**src/rtl/pll_reset_sequencer.sv**
```systemverilog
// Purpose: turns the PLL lock indication into a clean, debounced core reset.
// Latency: coreReset falls 2+1+LOCK_STABLE_CYCLES+RESET_HOLD_CYCLES edges after a steady lock rise; it rises 2+GLITCH_CYCLES edges after a lock loss.
// Backpressure: none; there is no handshake, and every input is sampled each cycle.
//
// Ports:
//   clk        - PLL output clock; the whole block runs on it
//   resetN     - synchronous active-low reset
//   isLocked   - PLL lock, asynchronous to clk (2-flop synchronised)
//   swResetReq - single-cycle software restart request, honoured only in RUN
//   coreReset  - active-high core reset, registered
//   ready      - high while the core runs, registered
//   lossCount  - saturating count of lock-loss events
// Optional macro LOCK_LOSS_COUNTER_EN builds the lock-loss counter;
// without it, lossCount is tied to zero.
module pll_reset_sequencer #(
  parameter int LOCK_STABLE_CYCLES = 16,
  parameter int RESET_HOLD_CYCLES  = 8,
  parameter int GLITCH_CYCLES      = 4,
  parameter int LOSS_CNT_WIDTH     = 8
) (
  input  logic                      clk,
  input  logic                      resetN,
  input  logic                      isLocked,
  input  logic                      swResetReq,
  output logic                      coreReset,
  output logic                      ready,
  output logic [LOSS_CNT_WIDTH-1:0] lossCount
);

  localparam int ST_W   = (LOCK_STABLE_CYCLES > 1) ? $clog2(LOCK_STABLE_CYCLES) : 1;
  localparam int HOLD_W = (RESET_HOLD_CYCLES  > 1) ? $clog2(RESET_HOLD_CYCLES)  : 1;
  localparam int DROP_W = (GLITCH_CYCLES      > 1) ? $clog2(GLITCH_CYCLES)      : 1;

  localparam logic [ST_W-1:0]   ST_LAST   = ST_W'(LOCK_STABLE_CYCLES - 1);
  localparam logic [HOLD_W-1:0] HOLD_LAST = HOLD_W'(RESET_HOLD_CYCLES - 1);
  localparam logic [DROP_W-1:0] DROP_LAST = DROP_W'(GLITCH_CYCLES - 1);
  localparam logic [ST_W-1:0]   ST_ONE    = ST_W'(1);
  localparam logic [HOLD_W-1:0] HOLD_ONE  = HOLD_W'(1);
  localparam logic [DROP_W-1:0] DROP_ONE  = DROP_W'(1);

  typedef enum logic [1:0] {
    WAIT_LOCK  = 2'd0,
    STABILIZE  = 2'd1,
    HOLD_RESET = 2'd2,
    RUN        = 2'd3
  } stateT;

  stateT             state, stateNext;
  logic              lockMeta, lockSync;
  logic [ST_W-1:0]   stCnt, stCntNext;
  logic [HOLD_W-1:0] holdCnt, holdCntNext;
  logic [DROP_W-1:0] dropCnt, dropCntNext;

  // Lock synchroniser. Nothing downstream looks at isLocked directly.
  always_ff @(posedge clk) begin
    if (!resetN) begin
      lockMeta <= 1'b0;
      lockSync <= 1'b0;
    end else begin
      lockMeta <= isLocked;
      lockSync <= lockMeta;
    end
  end

  always_ff @(posedge clk) begin
    if (!resetN) begin
      state     <= WAIT_LOCK;
      stCnt     <= '0;
      holdCnt   <= '0;
      dropCnt   <= '0;
      coreReset <= 1'b1;
      ready     <= 1'b0;
    end else begin
      state     <= stateNext;
      stCnt     <= stCntNext;
      holdCnt   <= holdCntNext;
      dropCnt   <= dropCntNext;
      // Outputs are decoded from the next state, so they change on the same
      // edge as the state register does.
      coreReset <= (stateNext != RUN);
      ready     <= (stateNext == RUN);
    end
  end

  // Each counter is only live in its own state. Counters default to zero,
  // so a counter is always clear when its state is entered.
  always_comb begin
    stateNext   = state;
    stCntNext   = '0;
    holdCntNext = '0;
    dropCntNext = '0;
    unique case (state)
      WAIT_LOCK: begin
        if (lockSync) stateNext = STABILIZE;
      end
      STABILIZE: begin
        if (!lockSync)              stateNext = WAIT_LOCK;
        else if (stCnt == ST_LAST)  stateNext = HOLD_RESET;
        else                        stCntNext = stCnt + ST_ONE;
      end
      HOLD_RESET: begin
        // No glitch filtering before RUN: any lock drop restarts the sequence.
        if (!lockSync)                  stateNext   = WAIT_LOCK;
        else if (holdCnt == HOLD_LAST)  stateNext   = RUN;
        else                            holdCntNext = holdCnt + HOLD_ONE;
      end
      RUN: begin
        // When a lock loss completes in the same cycle as a software
        // request, the lock loss wins and is checked first.
        if (!lockSync && (dropCnt == DROP_LAST)) begin
          stateNext = WAIT_LOCK;
        end else begin
          if (!lockSync) dropCntNext = dropCnt + DROP_ONE;
          if (swResetReq) stateNext  = HOLD_RESET;
        end
      end
      default: stateNext = WAIT_LOCK;
    endcase
  end

`ifdef LOCK_LOSS_COUNTER_EN
  logic lossEvent;
  assign lossEvent = (state == RUN) && !lockSync && (dropCnt == DROP_LAST);

  always_ff @(posedge clk) begin
    if (!resetN) begin
      lossCount <= '0;
    end else if (lossEvent && !(&lossCount)) begin
      lossCount <= lossCount + LOSS_CNT_WIDTH'(1);
    end
  end
`else
  assign lossCount = '0;
`endif

endmodule

```
**config.mk**
```make
export PLATFORM = ihp-sg13g2
export DESIGN_NAME = pll_reset_sequencer
export DESIGN_NICKNAME = d
export VERILOG_FILES = /design/src/rtl/pll_reset_sequencer.sv
export SDC_FILE = /design/constraint.sdc
export NUM_CORES = 1
export LEC_CHECK = 0
export ABC_AREA = 0
export BUFFER_PORTS_ARGS = -buffer_cell sg13g2_buf_2
export CAP_MARGIN = 10
export CORE_MARGIN = 35
export CORE_UTILIZATION = 30
export DETAILED_ROUTE_END_ITERATION = 8
export PLACE_DENSITY = 0.51
export SYNTH_ARGS = -nofsm -noshare
export SYNTH_HDL_FRONTEND = slang
export SYNTH_SLANG_ARGS = --single-unit
```
**constraint.sdc**
```tcl
create_clock -name clk -period 1.6 [get_ports clk]
set_input_delay 0.32 -clock clk [delete_from_list [all_inputs] [get_ports clk]]
set_output_delay 0.32 -clock clk [all_outputs]
set_load 0.01 [all_outputs]
```
======== After elaboration in Yosys (flattened, before gate mapping) ========
Cells that the tools add are included.
word-level totals
  input port bits ......................... 4
  output and inout bits ................... 10
  flip-flop bits (word level) ............. 15
cells by class
  eq/ne operators ......................... 8
  bitwise gates (word level) .............. 5
  multiplexer cells ....................... 8
  add/sub/neg operators ................... 3
  reduce and logical (&&, ||, !) cells .... 6
operator list
  kind                                           count
  2-to-1 mux 2 bit                               7
  OR reduction 4 bit                             3
  == test 2 bit, second input constant           4
  one-hot mux 2 bit (4 select lines)             1
  NOT 1 bit                                      5
  adder 4 x 1 -> 4 bit, second input constant    1
  == test 4 bit, second input constant           1
  adder 3 x 1 -> 3 bit, second input constant    1
  == test 3 bit, second input constant           1
  adder 2 x 1 -> 2 bit, second input constant    1
  == test 2 x 1 -> 1 bit, second input constant  1
  zero test 2 bit                                1
  != test 2 bit, second input constant           1
  logical AND 1 bit                              1
  zero test 1 bit                                1

======== Logic depth before layout (Yosys ltp) ========
Gate-level depths: netlist (run 1).
  depth after elaboration ................. 5
  depth in mapped cells ................... 3
  gate-level depth less buffers ........... 3

======== Least setup slack after synthesis (run 1) ========
Ideal clock, no wire load.
  kind .................................... input -> register
  from .................................... input resetN
  to ...................................... register coreReset
  arrival time ............................ 0.666 ns
  setup slack ............................. 0.816 ns
  cell stages on the path ................. 3
  data required time ...................... 1.482 ns
  cell sequence ........................... and2_1 -> nand4_1 -> and2_1
RTL lines
  what                  line  RTL
  start, declared       22    input logic resetN,
  end signal, assigned  80    coreReset <= (stateNext != RUN);
  end, declared         25    output logic coreReset,

======== Worst setup path in the final report (run 1) ========
  from .................................... register lockSync
  to ...................................... register dropCnt[1]
between the ends
  cells in the longest elaborated chain, start to end .. 3
ends and longest elaborated chain
  what                            line  RTL
  start, declared                 49    logic lockMeta, lockSync;
  start signal, assigned          61    lockSync <= lockMeta;
  zero test 1 bit                 n/a
  logical AND 1 bit               110   if (!lockSync && (dropCnt == DROP_LAST)) begin
  OR reduction 4 bit (no line) *  n/a
  end signal, assigned            77    dropCnt <= dropCntNext;
  end, declared                   52    logic [DROP_W-1:0] dropCnt, dropCntNext;
Mark *: on every way between the ends. The rest lies on a longest branch, timed or not.
A chain may end at the register's enable or synchronous reset.

==> qor.txt, run 1 <==
outcome - complete, no violations
FMAX - 1307 MHz
Syn Std Cell Area - 1196 um^2
TritonRoute pass-1 iters - 2
max_cap viols - 0
largest area contributor in the netlist - dfrbpq_1
CP Cell Sequence - nand3b_1 -> nand4_1 -> nor3_1
largest net degree at the start of global routing - 7
most common cell in the synthesized netlist - dfrbpq_1
PwrDens - 481.0 nW/um^2
post-layout util - 38.88%
Post-Route WL - 1.716 mm
fraction of layout cells with a size suffix above 1 - 11.36%
Syn Inst Count - 64
Tightest Pin Transition - 0.1626 ns
Final nets - 93
LEAKAGE - 137.2 nW
Starting DRT DRC Count - 20
Vias/cell - 4.614
# IOs - 14
worst-skew pair later-pin latency - 0.18 ns
clock buffer depth - 2
drc violations - 0
Post-CTS Hold Buffers - 0
Final Critical Period - 0.7650 ns
grt Metal4 use - 0%
Synth top cells by count - 15 x dfrbpq_1, 8 x buf_1, 7 x nor2_1
Area Growth Syn to Fin - 15.93%
cells resized by post-CTS repair - 0
type of origin of the critical path - flop
# fillers - 238
unrepaired setup endpoints after global routing - no
H-tree depth - 2
worst hold path class - flop to flop
die width - 133.1 um
Tcrit/Tclk final - 47.81%
IO Port Bufs - 5
Slew Viols, Final - 0
WS Path Type - flop to flop
Initial Util - 33.54%
Post-Layout Cell Count - 88
Max VDD drop - 0.003626 V
Top FF cell, synth - dfrbpq_1
clk root buf - buf_2
Hold WS - 0.2688 ns
synthesized area per cell - 18.68 um^2
Metal2 global-route usage - 2.760%
gpl congestion - 0.4965
TritonCTS clock tree - built
CP Max Fanout - 5
FF+latch count, synth - 15
Metal3 Use GR - 3.359%
Sink Count - 15
WP data required - 1.64 ns
share of the synthesized area in the top cell type - 61.46%
vias in the first global route - 472
total CTS buffers - 5
total vias in the final route - 406
CTS clk-pin slew, worst paths - 0.04 ns
Crit. End Element - flop
Worst Clk Skew - 0.005319 ns
Total GRT Usage - 1.551%
Core Rows - 15
CP arrival - 0.81 ns
YS warnings - 1
initial antenna violation count - 0
top post-synthesis cells by area - dfrbpq_1 61%, buf_1 4.9%, nor2_1 4.2%
routed length per placed instance - 19.50 um
antenna fix cells - 0
Placed Cells - 82
Yosys cell types - 19
Seq/Total Area, Yosys - 61.46%
# Post-CTS Setup Buffers - 0
Slowest Stage Delay on Critical Path - 0.22 ns
Die Span Y - 133.1 um
grt ovf - 0
max-fanout violation count - 0
cell at the slowest stage of the critical path - dfrbpq_1
GRT busiest layer - Metal3
Setup Viol. Count Final - 0
antenna viol nets, final - 0
final setup TNS - 0 ns
die area - 17720 um^2
core footprint - 3565 um^2
Final Hold Vio Count - 0
first-pass GRT wire length - 2.750 mm
Well Taps - 0
Rel. slew slack - 93.52%
## final cells by class
class                           instances  area (um^2)  share of cell area [%]
Clock inverter                          1        5.443                  0.3927
Multi-Input combinational cell         37        377.4                   27.23
Inverter                                2        10.89                  0.7853
Sequential cell                        15        734.8                   53.01
Clock buffer                            5        45.36                   3.272
Tie cell                               23        166.9                   12.04
Timing Repair Buffer                    5        45.36                   3.272
## state kept, by name, summed over array words and instances (netlist names)
name / cells
coreReset: 1
dropCnt: 2
holdCnt: 3
lockMeta: 1
lockSync: 1
ready: 1
stCnt: 4
state: 2
## worst max-delay path, delay by kind of cell, from the launching register on
family | cells | cell delay (ns)
flops | 1 | 0.22
simple gates | 3 | 0.41
## power breakdown
group | internal [W] | switching, W | total, W
clock network | 0.0000635 | 0.0000816 | 0.000145
logic | 0.00000415 | 0.0000115 | 0.0000157
registers | 0.000505 | 0.00000131 | 0.000506
## final timing paths
| check | from | end | slack, ns | cells past startpoint |
|---|---|---|---|---|
| hold / removal | lockMeta | lockSync | 0.27 | 1 |
| hold reg to reg | lockMeta | lockSync | 0.27 | 1 |
| setup reg to reg | lockSync | dropCnt[1] | 0.84 | 3 |
| setup / recovery | lockSync | dropCnt[1] | 0.84 | 3 |
## metal layers
layer   share of wire, %  vias to the layer above  wire [um]
Metal1                 -                      241          -
Metal5                 0                        -          0
Metal3                59                        0       1010
Metal4                 0                        0          0
Metal2                41                      165        706
## layout by cell type, fill, tap and decap left out
master and n:
dfrbpq_1 15, tiehi 15, buf_2 10, tielo 8, nor2_1 7, nand4_1 4, and2_1 4, nand3_1 4
inv_1 3, nand2_1 3, xor2_1 3, xnor2_1 3, nand3b_1 2, nor3_1 2, nor2b_1 1, and3_1 1
and4_1 1, a21o_1 1, or2_1 1
## per-stage QoR
step | cell area (um^2) | total power (W) | setup WS (ns)
2_1_floorplan | 1348 | 0.0005266 | 0.8157
3_3_place_gp | 1335 | 0.0005267 | 0.6903
3_5_place_dp | 1335 | 0.0005268 | 0.6779
4_1_cts | 1386 | 0.0006719 | 0.8141
5_1_grt | 1386 | 0.0006933 | 0.7361
6_report | 1386 | 0.0006668 | 0.8350
## kinds of logic after synthesis
group / synth area share (%)
AND/OR/NAND/NOR: 23.22
flip-flops: 61.46
buffers and inverters: 5.766
XOR/XNOR: 7.284
other: 1.214
AO/OA/AOI/OAI: 1.062
Note: power is estimated with default switching activity, not from simulation.
==> run 2, diff against run 1 <==
ABC_AREA = 1   (was 0)
clock period = 0.8 ns   (was 1.6 ns; I/O delays follow)
==> qor.txt, run 2 <==
core footprint - 3861 um^2 (+8.3%)
Slew Viols, Final - 0 (unchanged)
Crit Reg-Reg Startpoint - state[0]
Metal3 Use GR - 3.418% (+0.059 points)
Crit. End Element - flop
drc violations - 0 (unchanged)
Metal2 global-route usage - 2.676% (-0.084 points)
FMAX - 1363 MHz (+4.3%)
final instance area - 1426 um^2 (+2.9%)
die width - 133.9 um (+0.57%)
Post-CTS Hold Buffers - 0 (unchanged)
LEAKAGE - 155.1 nW (+13%)
Setup Viol. Count Final - 0 (unchanged)
IO Port Bufs - 5 (unchanged)
antenna viol nets, final - 0 (unchanged)
YS warnings - 1 (unchanged)
worst-skew pair later-pin latency - 0.18 ns (about the same)
Yosys cell types - 18 (-1)
Top Registers - stCnt (4), holdCnt (3)
Final nets - 108 (+16%)
largest net degree at the start of global routing - 6 (-1)
gpl congestion - 0.5167 (+4.1%)
grt ovf - 0 (unchanged)
fraction of layout cells with a size suffix above 1 - 16.50% (+5.1 points)
max reg flops - 4 (unchanged)
Syn Inst Count - 78 (+22%)
Top reg by flops - stCnt
grt Metal4 use - 0% (unchanged)
hold path startpoint - isLocked
die area - 17930 um^2 (+1.2%)
initial antenna violation count - 0 (unchanged)
vias in the first global route - 447 (-5.3%)
max_cap viols - 0 (unchanged)
hold path depth - 3 (+2)
TritonCTS clock tree - built
final setup TNS - 0 ns (unchanged)
Max VDD drop - 0.002612 V (-28%)
antenna fix cells - 0 (unchanged)
worst r2r path cells - 4 (+1)
TritonRoute pass-1 iters - 4 (+2)
Final Critical Period - 0.7337 ns (-0.03129 ns)
WP data required - 0.86 ns (-0.78 ns)
Hold Crit Endpoint - lockMeta
most common cell in the synthesized netlist - dfrbpq_1
largest area contributor in the netlist - dfrbpq_1
Final Hold Vio Count - 0 (unchanged)
R2R Setup Slk - 0.07 ns (-0.77 ns)
reg2reg end - state[0]
unrepaired setup endpoints after global routing - no
WS Path Type - flop to flop
type of origin of the critical path - flop
H-tree depth - 2 (unchanged)
total power - 0.001337 W (+100%)
Total GRT Usage - 1.550% (about the same)
routed length per placed instance - 17.70 um (-9.2%)
hpwl dp - 1.477 mm
PwrDens - 937.4 nW/um^2 (+95%)
# IOs - 14 (unchanged)
CTS clk-pin slew, worst paths - 0.05 ns (about the same)
Core Rows - 16 (+1)
outcome - complete, no violations
Initial Util - 31.72% (-1.8 points)
most frequent cells in the layout - 15 x dfrbpq_1, 15 x tiehi, 13 x nand2_1
# fillers - 256 (+7.6%)
Post-Place Cell Area - 1372 um^2 (+2.7%)
Sink Count - 15 (unchanged)
clock buffer depth - 2 (unchanged)
Rel. slew slack - 94.70% (+1.2 points)
Top FF cell, synth - dfrbpq_1
Well Taps - 0 (unchanged)
synthesized area per cell - 15.70 um^2 (-16%)
Area Growth Syn to Fin - 16.44%
Post-Route WL - 1.823 mm (+6.2%)
Vias/cell - 4.223 (-8.5%)
Syn Std Cell Area - 1225 um^2 (+2.4%)
share of the synthesized area in the top cell type - 60.00% (-1.5 points)
GRT busiest layer - Metal3
Worst Clk Skew - 0.004327 ns (-0.0009915 ns)
Tcrit/Tclk final - 91.71% (+44 points)
Synth top cells by count - 15 x dfrbpq_1, 13 x nand2_1, 12 x nor2_1
first-pass GRT wire length - 2.707 mm (-1.6%)
Seq/Total Area, Yosys - 60.00% (-1.5 points)
FF+latch count, synth - 15 (unchanged)
Die Span Y - 133.9 um (+0.57%)
clk root buf - buf_2
CP Max Fanout - 3 (-2)
worst hold path class - input pin to flop
Tightest Pin Transition - 0.1330 ns (-0.02961 ns)
top post-synthesis cells by area - dfrbpq_1 60%, nand2_1 7.7%, nor2_1 7.1%
max-fanout violation count - 0 (unchanged)
CP arrival - 0.80 ns (about the same)
Starting DRT DRC Count - 7 (-65%)
total CTS buffers - 5 (unchanged)
total vias in the final route - 435 (+7.1%)
-- run 2: timing repair --
item / CTS / global route
resized for setup: 0 / 1
setup endpoints to repair: 0 / 2
setup buffers: 0 / 0
hold endpoints to repair: 0 / 0
-- run 2: through the flow --
step	hold WS, ns	instances	worst slack, ns	util (%)
after detailed placement	0.2502	97	0.06140	35.53
after floorplan	0.2388	99	0.1724	-
final	0.1194	103	0.06632	36.94
after CTS	0.1076	103	0.07122	36.84
after global placement	0.2466	97	0.06093	35.53
after global routing	0.09560	103	0.002248	36.94
-- run 2: how the worst max path moves through the flow --
stage                  start          to  slack [ns]  cells past startpoint
floorplan           state[0]  dropCnt[0]        0.17                      4
global placement      resetN    state[1]        0.06                      5
detailed placement    resetN    state[1]        0.06                      5
CTS                 state[0]    state[1]        0.07                      4
global route        state[0]    state[0]       0.002                      6
finish              state[0]    state[0]        0.07                      4
-- run 2: cell families after synthesis --
logic type / share of synthesized area (%)
simple gates: 25.33
buf+inv: 10.52
flops: 60.00
compound gates: 2.963
other cells: 1.185
-- run 2: layout make-up --
type | count | area [um^2] | area share (%)
clock buffers | 5 | 45.36 | 3.181
clock inverters | 1 | 5.443 | 0.3817
inverters | 12 | 70.76 | 4.962
multi-input cells | 41 | 350.2 | 24.55
flip-flops and latches | 15 | 734.8 | 51.53
tie cells | 23 | 166.9 | 11.70
repair buffers | 6 | 52.62 | 3.690
-- run 2: layer usage --
layer	vias to the layer above	wire length, um
Metal2	163	711
Metal1	266	-
Metal3	6	1089
Metal4	0	22
Metal5	-	0
-- run 2: where the power goes --
part	total, W	internal (W)	switching [W]
clock network	0.000292	0.000127	0.000165
logic	0.0000329	0.00000749	0.0000254
registers	0.00101	0.00101	0.00000244
-- run 2: worst max-delay path: stages (launching register included) --
cell and delay [ns]:
dfrbpq_1 0.23, nand3_1 0.14, nor3_1 0.16, nor2b_2 0.06
nand2_1 0.03
==> run 3, diff against run 2 <==
SETUP_SLACK_MARGIN = 0.1   (was unset)
==> qor.txt, run 3 (synthesized netlist as in run 2, its figures left out) <==
outcome - complete, no violations
max-fanout violation count - 0 (unchanged)
most frequent cells in the layout - 15 x tiehi, 11 x buf_2, 10 x nand2_1
Post-CTS Hold Buffers - 0 (unchanged)
Initial Util - 31.72% (unchanged)
LEAKAGE - 148.6 nW (-4.2%)
CP Buf/Inv Count - 1 (+1)
Placed Cells - 97 (unchanged)
commonest non-fill, non-tap cell in the layout - tiehi
core footprint - 3861 um^2 (unchanged)
family with the most delay on the worst path - simple AND/OR/NAND/NOR gates
clk root buf - buf_2
Setup Viol. Count Final - 0 (unchanged)
total power - 0.001342 W (+0.40%)
Starting DRT DRC Count - 9 (+2)
worst-skew pair later-pin latency - 0.18 ns (about the same)
Slew Viols, Final - 0 (unchanged)
largest net degree at the start of global routing - 6 (unchanged)
FMAX - 1422 MHz (+4.4%)
Max VDD drop - 0.006208 V (+140%)
TritonCTS clock tree - built
CTS clk-pin slew, worst paths - 0.05 ns (about the same)
hpwl dp - 1.477 mm (unchanged)
Top reg by flops - stCnt
Area Growth Syn to Fin - 26.07%
CP arrival - 0.75 ns (-0.05 ns)
die width - 133.9 um (unchanged)
first-pass GRT wire length - 2.764 mm (+2.1%)
DR WL Metal4 - 19 um (-14%)
cell at the slowest stage of the critical path - dfrbpq_2
CP Cell Sequence - nand3_1 -> nor2_2 -> inv_2 -> o21ai_1
Post-Layout Cell Count - 110 (+6.8%)
Sink Count - 15 (unchanged)
PwrDens - 869.2 nW/um^2 (-7.3%)
Worst Clk Skew - 0.005586 ns (+0.001259 ns)
routed length per placed instance - 17.36 um (-1.9%)
Tcrit/Tclk final - 87.88% (-3.8 points)
WS Path Type - flop to flop
Core Rows - 16 (unchanged)
Tightest Pin Transition - 0.1438 ns (+0.01086 ns)
Final Hold Vio Count - 0 (unchanged)
Post-Route WL - 1.910 mm (+4.8%)
antenna fix cells - 0 (unchanged)
initial antenna violation count - 0 (unchanged)
Final Critical Period - 0.7031 ns (-0.03060 ns)
# IOs - 14 (unchanged)
Rel. slew slack - 94.26% (-0.43 points)
Well Taps - 0 (unchanged)
drc violations - 0 (unchanged)
# fillers - 253 (-1.2%)
grt ovf - 0 (unchanged)
Total GRT Usage - 1.573% (+0.022 points)
worst hold path class - input pin to flop
gpl congestion - 0.5167 (unchanged)
IO Port Bufs - 5 (unchanged)
max_cap viols - 0 (unchanged)
Metal2 WL - 798 um (+12%)
final setup TNS - 0 ns (unchanged)
max reg flops - 4 (unchanged)
total vias in the final route - 459 (+5.5%)
Crit. End Element - flop
H-tree depth - 2 (unchanged)
routed wl Metal3 - 1.092 mm (+0.28%)
unrepaired setup endpoints after global routing - yes
vias in the first global route - 451 (+0.89%)
total CTS buffers - 5 (unchanged)
CP Max Fanout - 3 (unchanged)
WP data required - 0.85 ns (about the same)
die area - 17930 um^2 (unchanged)
fraction of layout cells with a size suffix above 1 - 34.55% (+18 points)
TritonRoute pass-1 iters - 4 (unchanged)
Vias/cell - 4.173 (-1.2%)
clock buffer depth - 2 (unchanged)
Slowest Stage Delay on Critical Path - 0.20 ns (-0.03 ns)
type of origin of the critical path - flop
Top Registers - stCnt (4), holdCnt (3)
top layer in use - Metal4
Die Span Y - 133.9 um (unchanged)
Final nets - 115 (+6.5%)
antenna viol nets, final - 0 (unchanged)
run 3: worst paths after layout:
check	startpoint	end	slack [ns]	cells past startpoint
setup / recovery	stCnt[1]	state[1]	0.1	4
hold / removal	isLocked	lockMeta	0.12	3
setup reg to reg	stCnt[1]	state[1]	0.1	4
hold reg to reg	lockMeta	lockSync	0.27	2
run 3: where the power goes:
group	switching [W]	total, W	internal (W)
sequential	0.00000265	0.00101	0.00101
clock	0.000164	0.000291	0.000127
combinational	0.0000269	0.0000372	0.0000104
run 3: final cells by class:
| cell class | count | area [um^2] | area share (%) |
|---|---|---|---|
| Clock buffer | 5 | 45.36 | 2.938 |
| Clock inverter | 1 | 5.443 | 0.3525 |
| Inverter | 12 | 76.20 | 4.935 |
| Multi-Input combinational cell | 41 | 391.9 | 25.38 |
| Sequential cell | 15 | 745.7 | 48.30 |
| Tie cell | 23 | 166.9 | 10.81 |
| Timing Repair Buffer | 13 | 112.5 | 7.286 |
run 3: per-layer routing:
| metal | vias up | global-route usage [%] |
|---|---|---|
| Metal5 | - | 0 |
| Metal4 | 0 | 0 |
| Metal3 | 3 | 3.438 |
| Metal2 | 177 | 2.752 |
| Metal1 | 279 | - |
run 3: what timing repair did:
item                       CTS  global route
setup endpoints to repair    5            12
gates cloned                 0             0
pin swaps                    2             9
gates resized for setup      5            16
setup buffers                0             7
run 3: tightest hold or removal path, delay by kind of cell:
kind	cells	cell delay (ns)
buffers and inverters	2	0.08
and+or+nand+nor	1	0.03
run 3: through the flow:
| step | hold slack (ns) | utilization (%) | setup WS [ns] | area (um^2) |
|---|---|---|---|---|
| floorplan | 0.2388 | - | 0.1724 | 1377 |
| global placement | 0.2466 | 35.53 | 0.06093 | 1372 |
| detailed placement | 0.2502 | 35.53 | 0.06140 | 1372 |
| CTS | 0.1076 | 37.27 | 0.09366 | 1439 |
| global route | 0.09552 | 39.99 | 0.03714 | 1544 |
| finish | 0.1182 | 39.99 | 0.09692 | 1544 |
